**config.mk**
```make
export PLATFORM = asap7
export DESIGN_NAME = branch_slot_ctrl
export DESIGN_NICKNAME = d
export VERILOG_FILES = /design/src/rtl/branch_slot_ctrl.sv
export SDC_FILE = /design/constraint.sdc
export NUM_CORES = 1
export LEC_CHECK = 0
export BUFFER_PORTS_ARGS = -buffer_cell BUFx4_ASAP7_75t_R
export CAP_MARGIN = 20
export CORE_ASPECT_RATIO = 0.9
export CORE_MARGIN = 1
export CORE_UTILIZATION = 49
export CORNER = BC
export DETAILED_ROUTE_END_ITERATION = 10
export GPL_TIMING_DRIVEN = 1
export PLACE_DENSITY = 0.75
export SYNTH_ARGS = -nofsm -noshare
export SYNTH_HDL_FRONTEND = slang
export SYNTH_SLANG_ARGS = --single-unit
```
**constraint.sdc**
```tcl
# times in ps, capacitances in fF
create_clock -name clk -period 170 [get_ports clk]
set_input_delay 8.5 -clock clk [delete_from_list [all_inputs] [get_ports clk]]
set_output_delay 8.5 -clock clk [all_outputs]
set_load 2 [all_outputs]
```
**src/rtl/branch_slot_ctrl.sv**
```systemverilog
`default_nettype none
// ============================================================================
// Module   : branch_slot_ctrl
// Brief    : Tracks branch/jump instructions crossing ID->EX and tags the next
//            real instruction entering EX as a delay-slot instruction, even
//            across bubbles and stalls. Supplies EPC/BD values for CP0.
// Revision : 1.0 - initial release
// ============================================================================
module branch_slot_ctrl #(
    parameter int PC_W = 32
) (
    input  logic            clk,
    input  logic            rst,
    input  logic            id_valid_i,
    input  logic [PC_W-1:0] id_pc_i,
    input  logic            id_is_jmp_i,
    input  logic            id_is_jr_i,
    input  logic            id_is_branch_i,
    input  logic            stall_i,
    input  logic            flush_i,
    output logic            ex_valid_o,
    output logic [PC_W-1:0] ex_pc_o,
    output logic            ex_in_delay_slot_o,
    output logic [PC_W-1:0] ex_branch_pc_o,
    output logic [PC_W-1:0] ex_epc_o,
    output logic            ex_bd_o,
    output logic            nested_err_o
);

    // NORM: nothing pending; WAIT_SLOT: branch seen, slot not yet in EX;
    // SLOT: EX currently holds the slot instruction.
    typedef enum logic [1:0] {
        NORM      = 2'd0,
        WAIT_SLOT = 2'd1,
        SLOT      = 2'd2
    } state_t;

    state_t          state_q, state_d;
    logic            ex_valid_q, ex_valid_d;
    logic [PC_W-1:0] ex_pc_q, ex_pc_d;
    logic            ex_ds_q, ex_ds_d;
    logic [PC_W-1:0] ex_bpc_q, ex_bpc_d;
    logic [PC_W-1:0] br_pc_q, br_pc_d;
    logic            nested_q, nested_d;

    logic            w_id_ctl;

    assign w_id_ctl = id_is_jmp_i | id_is_jr_i | id_is_branch_i;

    // State and EX-stage registers; reset takes effect without waiting for a clock edge.
    always_ff @(posedge clk or posedge rst) begin
        if (rst) begin
            state_q    <= NORM;
            ex_valid_q <= 1'b0;
            ex_pc_q    <= '0;
            ex_ds_q    <= 1'b0;
            ex_bpc_q   <= '0;
            br_pc_q    <= '0;
            nested_q   <= 1'b0;
        end else begin
            state_q    <= state_d;
            ex_valid_q <= ex_valid_d;
            ex_pc_q    <= ex_pc_d;
            ex_ds_q    <= ex_ds_d;
            ex_bpc_q   <= ex_bpc_d;
            br_pc_q    <= br_pc_d;
            nested_q   <= nested_d;
        end
    end

    // Next-state logic: flush beats stall, stall holds everything, then bubble/advance.
    always_comb begin
        state_d    = state_q;
        ex_valid_d = ex_valid_q;
        ex_pc_d    = ex_pc_q;
        ex_ds_d    = ex_ds_q;
        ex_bpc_d   = ex_bpc_q;
        br_pc_d    = br_pc_q;
        nested_d   = nested_q;

        if (flush_i) begin
            // Cancels any pending slot; the sticky error survives a flush.
            state_d    = NORM;
            ex_valid_d = 1'b0;
            ex_ds_d    = 1'b0;
            ex_bpc_d   = '0;
            br_pc_d    = '0;
        end else if (stall_i) begin
            state_d = state_q;
        end else if (!id_valid_i) begin
            // Bubble: a pending slot (WAIT_SLOT) must survive, only SLOT retires.
            ex_valid_d = 1'b0;
            ex_ds_d    = 1'b0;
            ex_bpc_d   = '0;
            if (state_q == SLOT) begin
                state_d = NORM;
            end
        end else begin
            ex_valid_d = 1'b1;
            ex_pc_d    = id_pc_i;
            if (state_q == WAIT_SLOT) begin
                // Slot instruction arrives; a control transfer here is illegal
                // and is not allowed to open another slot.
                ex_ds_d  = 1'b1;
                ex_bpc_d = br_pc_q;
                state_d  = SLOT;
                if (w_id_ctl) begin
                    nested_d = 1'b1;
                end
            end else begin
                ex_ds_d  = 1'b0;
                ex_bpc_d = '0;
                if (w_id_ctl) begin
                    state_d = WAIT_SLOT;
                    br_pc_d = id_pc_i;
                end else begin
                    state_d = NORM;
                end
            end
        end
    end

    assign ex_valid_o         = ex_valid_q;
    assign ex_pc_o            = ex_pc_q;
    assign ex_in_delay_slot_o = ex_ds_q;
    assign ex_branch_pc_o     = ex_bpc_q;
    assign ex_epc_o           = ex_ds_q ? ex_bpc_q : ex_pc_q;
    assign ex_bd_o            = ex_ds_q;
    assign nested_err_o       = nested_q;

endmodule
`default_nettype wire

```
==> impl_results.md, run 1 <==
* Outcome: finished, violations left
* Failing checks: setup timing
* Minimum clock period at 190 ps
* Starting Density at 0.498
* DR WL/cell at 1.84 um
* Yosys top cell by area: DFFASRHQNx1
* GR Util All Layers at 0.102
* Main synth FF type: DFFASRHQNx1
* Slew headroom at 0.755
* Core box area at 144 um^2
* Ranking of synthesized cells by area: DFFASRHQNx1 (53%), OA21x2 (9.1%), NAND2x1 (8.1%)
* Worst path arrival time at 182 ps
* Syn Area/Cell at 0.149 um^2
* Setup Crit Path Kind: flip-flop to output pin
* Cell-by-cell trace of the critical path: BUFx3 -> BUFx12f -> NAND2x1 -> OA21x2 -> BUFx4
* Post-synthesis cell count at 482
* FILL cells at 715
* Final Cycle Share at 1.12
* CP top delay family: buffers and inverters
* Async set-reset flop share out of synthesis at 1.00
* HPWL after DPL at 1.12 mm
* Clk slew on worst S/H paths at 21 ps
* Slew at the pin with the worst max-slew slack at 78.5 ps
* Mapped cell area at 71.7 um^2
* Area grow syn2layout at 41.6%
* Final setup fails at 32
* Worst Setup End Kind: output pin
* Chip width at 14.7 um
* Number of clock sinks at 101
* Fraction of layout cells with a size suffix above 1 at 0.463
* ANT cells at 0
* Setup TNS at -559 ps
* Drt first pass iters at 3
* Post-synth top area share at 0.534
* Min-delay worst type: primary input to asynchronous set/reset pin
* Initial DRC count at 83
* CTS buffer count at 9
* RePlAce Congestion at 0.538
* Fmax at 5.25 GHz
* Die Span Y at 13.5 um
* PwrDens at 20,000 nW/um^2
* Largest net degree at the start of global routing at 35
* Antenna Nets Post-Route at 0
* RSZ-0062 raised after global routing: true
* Startpoint types: flip-flop
* Final core occ at 0.705
* Via count at 5,665
* Die ar. at 199 um^2
* PortBufs at 139
* Grt ovf at 0
* Clock Skew at 3.48 ps
* Pins Over Slew Limit at 0
* Sequential-to-total area share from yosys stat at 0.534
* Vias in the first global route at 5,312
* Max Root-Sink Buffers at 2
* Final hold violations at 0
* Setup WS post-layout at -20.3 ps
* DRC viols at 0
* CTS tree: built
* Final WL at 1.63 mm
* Hold WS at 0.789 ps
* Critical Path Slowest Stage Cell: DFFASRHQNx1
* IO Pins at 140
* Yosys cell types at 21
* Synthesis warning total at 1
* Critical path's largest stage delay at 45 ps
* First-pass GRT wire length at 2.59 mm
* Vias per cell at 6.39
* MaxCap Viol Count at 0
* Crit-path max FO at 10
* Nets@finish at 839
* # rows at 42
* Setup WS pre-CTS at 17.9 ps
* H-Tree Depth at 3
* Root Buffer: BUFx4
* WP data required at 162 ps
* Worst skew pair latency at 49 ps
* Crit path buffers/inverters at 3
* Seq cells post-synth at 101
* Peak supply drop at 9.00 mV
* Lkg Pwr at 55.3 nW
-- stage by stage --
stage	power, W	area [um^2]	instances
finish	0.00203	101	887
global route	0.00209	101	887
CTS	0.00203	101	884
detailed placement	0.00143	91.3	788
global placement	0.00143	91.3	788
floorplan	0.00119	76.0	582
-- final timing paths --
kind	start	endpoint	slack, ps	cells past startpoint
max	ex_bd_o	ex_epc_o[1]	-20	5
min	rst	ex_branch_pc_o[8]	0.8	4
max reg2reg	state_q[0]	br_pc_q[17]	7	4
min reg2reg	br_pc_q[7]	ex_branch_pc_o[7]	36	1
max in group asynchronous	rst	ex_pc_o[0]	107	5
min in group clk	id_pc_i[28]	ex_pc_o[28]	3	4
-- flip-flops by register name, indices dropped and copies added (netlist names) --
register,flops
br_pc_q,32
ex_branch_pc_o,32
ex_pc_o,32
state_q,2
ex_bd_o,1
ex_valid_o,1
nested_err_o,1
-- cells in the final DEF (no fill, tap or decap), drive strengths merged --
master and count:
AND4 3, AO21 33, AO32 1, AO33 1
BUF 257, DFFASRHQN 101, INV 102, NAND2 68
NOR2 4, OA21 64, OA211 30, OAI21 3
OAI22 32, OR3 3, TIEHI 101
-- kinds of logic (layout without fill, tap and decap cells) --
kind of cell    Yosys count  in the layout  synth area share
compound gates          164            164             0.254
buf+inv                 138            359             0.114
flops                   101            101             0.534
other cells               1            101          0.000610
simple gates             78             78            0.0975
-- final cells by class --
cell class / instances / area [um^2] / area share
Sequential cell: 101 / 38.3 / 0.377
Multi-Input combinational cell: 242 / 26.0 / 0.256
Timing Repair Buffer: 242 / 24.0 / 0.236
Inverter: 102 / 4.52 / 0.0446
Tie cell: 101 / 4.42 / 0.0435
Tap cell: 84 / 2.45 / 0.0241
Clock buffer: 15 / 1.78 / 0.0175
-- Yosys cell counts, drive strengths merged, types with 3 or more instances --
| cell type | n |
|---|---|
| INV | 102 |
| BUF | 36 |
| DFFASRHQN | 101 |
| NOR2 | 4 |
| NAND2 | 68 |
| OAI22 | 32 |
| OR3 | 3 |
| AND4 | 3 |
| OAI21 | 3 |
| AO21 | 33 |
| OA211 | 30 |
| OA21 | 64 |
-- tightest hold or removal path, cell delays in order --
cell and delay (ps):
BUFx2 10, BUFx4 17, BUFx2 13, INVx2 27
-- routing by layer --
layer | global-route usage | vias up | wire length (um)
M2 | 0.219 | 3069 | 539
M3 | 0.214 | 418 | 836
M5 | 0.0383 | 0 | 72
M6 | 0 | 0 | 0
M1 | - | 2082 | -
M4 | 0.0285 | 96 | 186
M7 | 0 | - | 0
-- report_power, final --
group / internal [W] / switching (W) / total (W)
Sequential: 0.000707 / 0.0000833 / 0.000791
Clock: 0.000255 / 0.000277 / 0.000532
Combinational: 0.000426 / 0.000285 / 0.000711
-- repair_timing --
action / in CTS / in global routing
hold buffers: 74 / 2
hold endpoints to repair: 91 / 2
pin swaps: 8 / 5
setup endpoints to repair: 34 / 34
cloned: 4 / 1
resized for setup: 59 / 5
setup buffers: 3 / 0
(Power assumes the default switching activity.)
==> run 2: changes to the inputs <==
--- a/config.mk
+++ b/config.mk
@@ -9,11 +9,11 @@
 export CAP_MARGIN = 20
 export CORE_ASPECT_RATIO = 0.9
 export CORE_MARGIN = 1
-export CORE_UTILIZATION = 49
+export CORE_UTILIZATION = 59
 export CORNER = BC
 export DETAILED_ROUTE_END_ITERATION = 10
 export GPL_TIMING_DRIVEN = 1
-export PLACE_DENSITY = 0.75
+export PLACE_DENSITY = 0.85
 export SYNTH_ARGS = -nofsm -noshare
 export SYNTH_HDL_FRONTEND = slang
 export SYNTH_SLANG_ARGS = --single-unit
==> constraint.sdc (replaced) <==
# times in ps, capacitances in fF
create_clock -name clk -period 240 [get_ports clk]
set_input_delay 12 -clock clk [delete_from_list [all_inputs] [get_ports clk]]
set_output_delay 12 -clock clk [all_outputs]
set_load 2 [all_outputs]
==> run 2 against run 1 <==
  * The run now ends clean
  * Non-clock buffer count fell by 15
  * Critical path depth fell by 1
  * Global-route usage rose by 1.2 points
  * Clock-buffer cell count rose by 1
  * First-iteration DRC count rose by 110%
  * Worst setup slack improved by 39 ps
  * Die area fell by 15%
  * Combinational power fell by 34%
  * Design area fell by 4.0%
  * Largest cell class unchanged
  * Highest routed layer unchanged
==> impl_results.md, run 2 (synthesis gave the netlist of run 1 again) <==
* DR WL/cell at 1.79 um (-2.6%)
* H-Tree Depth at 3 (unchanged)
* Worst R2R Setup Slack at 30 ps (+23 ps)
* Fmax at 4.52 GHz
* Setup TNS at 0 ps (+559 ps)
* CTS buffer count at 9 (unchanged)
* Most common cell after layout, fill and taps aside: BUFx4
* Nets@finish at 824 (-1.8%)
* Vias in the first global route at 5,116 (-3.7%)
* Final setup fails at 0 (-100%)
* HPWL after DPL at 1.05 mm (-5.9%)
* Min-delay worst type: primary input to flip-flop
* Worst setup startpoint: ex_bd_o
* Worst Setup EP: ex_epc_o[15]
* Crit-path max FO at 40 (+30)
* Pins Over Slew Limit at 0 (unchanged)
* MaxCap Viol Count at 0 (unchanged)
* Chip width at 13.6 um (-7.7%)
* Number of cells on the worst reg-to-reg path at 4 (unchanged)
* CTS tree: built
* Lkg Pwr at 49.0 nW (-11%)
* Slew headroom at 0.451 (-0.304)
* Clock group share of total power at 0.267 (+0.006)
* Minimum clock period at 221 ps
* Number of clock sinks at 101 (unchanged)
* PortBufs at 139 (unchanged)
* Fraction of layout cells with a size suffix above 1 at 0.435 (-0.0285)
* # rows at 38 (-9.5%)
* Most frequent cells in the layout: BUFx4 (148), DFFASRHQNx1 (101), TIEHIx1 (101)
* Via count at 5,518 (-2.6%)
* RePlAce Congestion at 0.541 (+0.59%)
* First-pass GRT wire length at 2.48 mm (-4.4%)
* Initial DRC count at 171 (+110%)
* PwrDens at 14,400 nW/um^2 (-28%)
* Grt ovf at 0 (unchanged)
* Drt first pass iters at 4 (+1)
* Area grow syn2layout at 35.9%
* Worst Setup End Kind: output pin
* ANT cells at 0 (unchanged)
* Outcome: completed
* Switching power total at 0.000447 W (-31%)
* Clk slew on worst S/H paths at 20 ps (about the same)
* Die Span Y at 12.5 um (-7.6%)
* Final core occ at 0.821 (+0.116)
* Setup Crit Path Kind: flip-flop to output pin
* Final WL at 1.55 mm (-5.0%)
* CTS resizes at 0 (-100%)
* Core box area at 119 um^2 (-18%)
* Worst skew pair latency at 48 ps (about the same)
* Antenna Nets Post-Route at 0 (unchanged)
* Critical R2R Capture: br_pc_q[13]
* Die ar. at 170 um^2 (-15%)
* Vias per cell at 6.38 (-0.12%)
* Placement Cell Area at 89.9 um^2 (-1.5%)
* Final hold violations at 0 (unchanged)
* GR Util All Layers at 0.114 (+0.0117)
* Final Cycle Share at 0.922
* Post-route cell area at 97.4 um^2 (-4.0%)
* Clock Skew at 2.98 ps (-0.501 ps)
* Startpoint types: flip-flop
* P_int at 0.000952 W (-31%)
* Worst path arrival time at 209 ps (+27 ps)
* Reg power frac at 0.397 (+0.008)
* IO Pins at 140 (unchanged)
* Largest net degree at the start of global routing at 66 (+89%)
* Max Root-Sink Buffers at 2 (unchanged)
* Slew at the pin with the worst max-slew slack at 176 ps (+97.4 ps)
* Sw frac at 0.319 (+0.00217)
* Root Buffer: BUFx4
* Peak supply drop at 5.48 mV (-39%)
* RSZ-0062 raised after global routing: false
* Hold wc startpoint: stall_i
* DRC viols at 0 (unchanged)
* Starting Density at 0.604 (+0.106)
* Total power at 0.00140 W (-31%)
* WP data required at 228 ps (+67 ps)
* Post-CTS setup buffers at 0 (-3)
* R2r startpoint: state_q[1]
* Combinational share of power at 0.336 (-0.014)
-- run 2: area by class of cell --
type                    instances  area, um^2
fillers                       525        21.2
well taps                      76        2.22
repair buffers                227        21.0
tie cells                     101        4.42
flip-flops and latches        101        38.3
clock buffers                  16        1.79
multi-input cells             242        25.2
inverters                     102        4.49
-- run 2: power by group through the flow --
stage	sequential [W]	clock [W]	combinational, W
finish	0.000555	0.000374	0.000470
global placement	0.000567	0	0.000436
floorplan	0.000564	0	0.000279
CTS	0.000555	0.000374	0.000469
detailed placement	0.000568	0	0.000441
global route	0.000557	0.000391	0.000490
-- run 2: per-stage QoR --
step / instances / setup WS, ps / hold WS, ps
4_1_cts: 861 / 23.9 / 0.0253
3_5_place_dp: 771 / 39.5 / 34.7
5_1_grt: 865 / 11.1 / 0.415
6_report: 865 / 18.7 / 2.48
3_3_place_gp: 771 / 42.8 / 34.5
2_1_floorplan: 582 / 42.5 / 16.9
-- run 2: worst max-delay path, cell delays in order (launching register included) --
cell	delay (ps)
DFFASRHQNx1	45
BUFx3	36
NAND2x1	24
OA21x2	18
BUFx4	19
-- run 2: how the worst min path moves through the flow --
stage	to	cells past startpoint
detailed placement	ex_pc_o[29]	2
global placement	ex_pc_o[30]	2
global route	state_q[1]	3
floorplan	ex_pc_o[10]	1
finish	state_q[1]	3
CTS	br_pc_q[30]	4
-- run 2: timing repair --
item	4_1_cts	5_1_grt
endpoints found under the setup margin	0	0
endpoints found under the hold margin	167	13
hold buffers	74	4
-- run 2: routing by layer --
metal  GRT usage  vias to the layer above  wire length (um)
M5        0.0410                        0                81
M7             0                        -                 0
M1             -                     2053                 -
M6             0                        0                 0
M2         0.246                     2934               493
M4        0.0346                       98               179
M3         0.238                      433               797
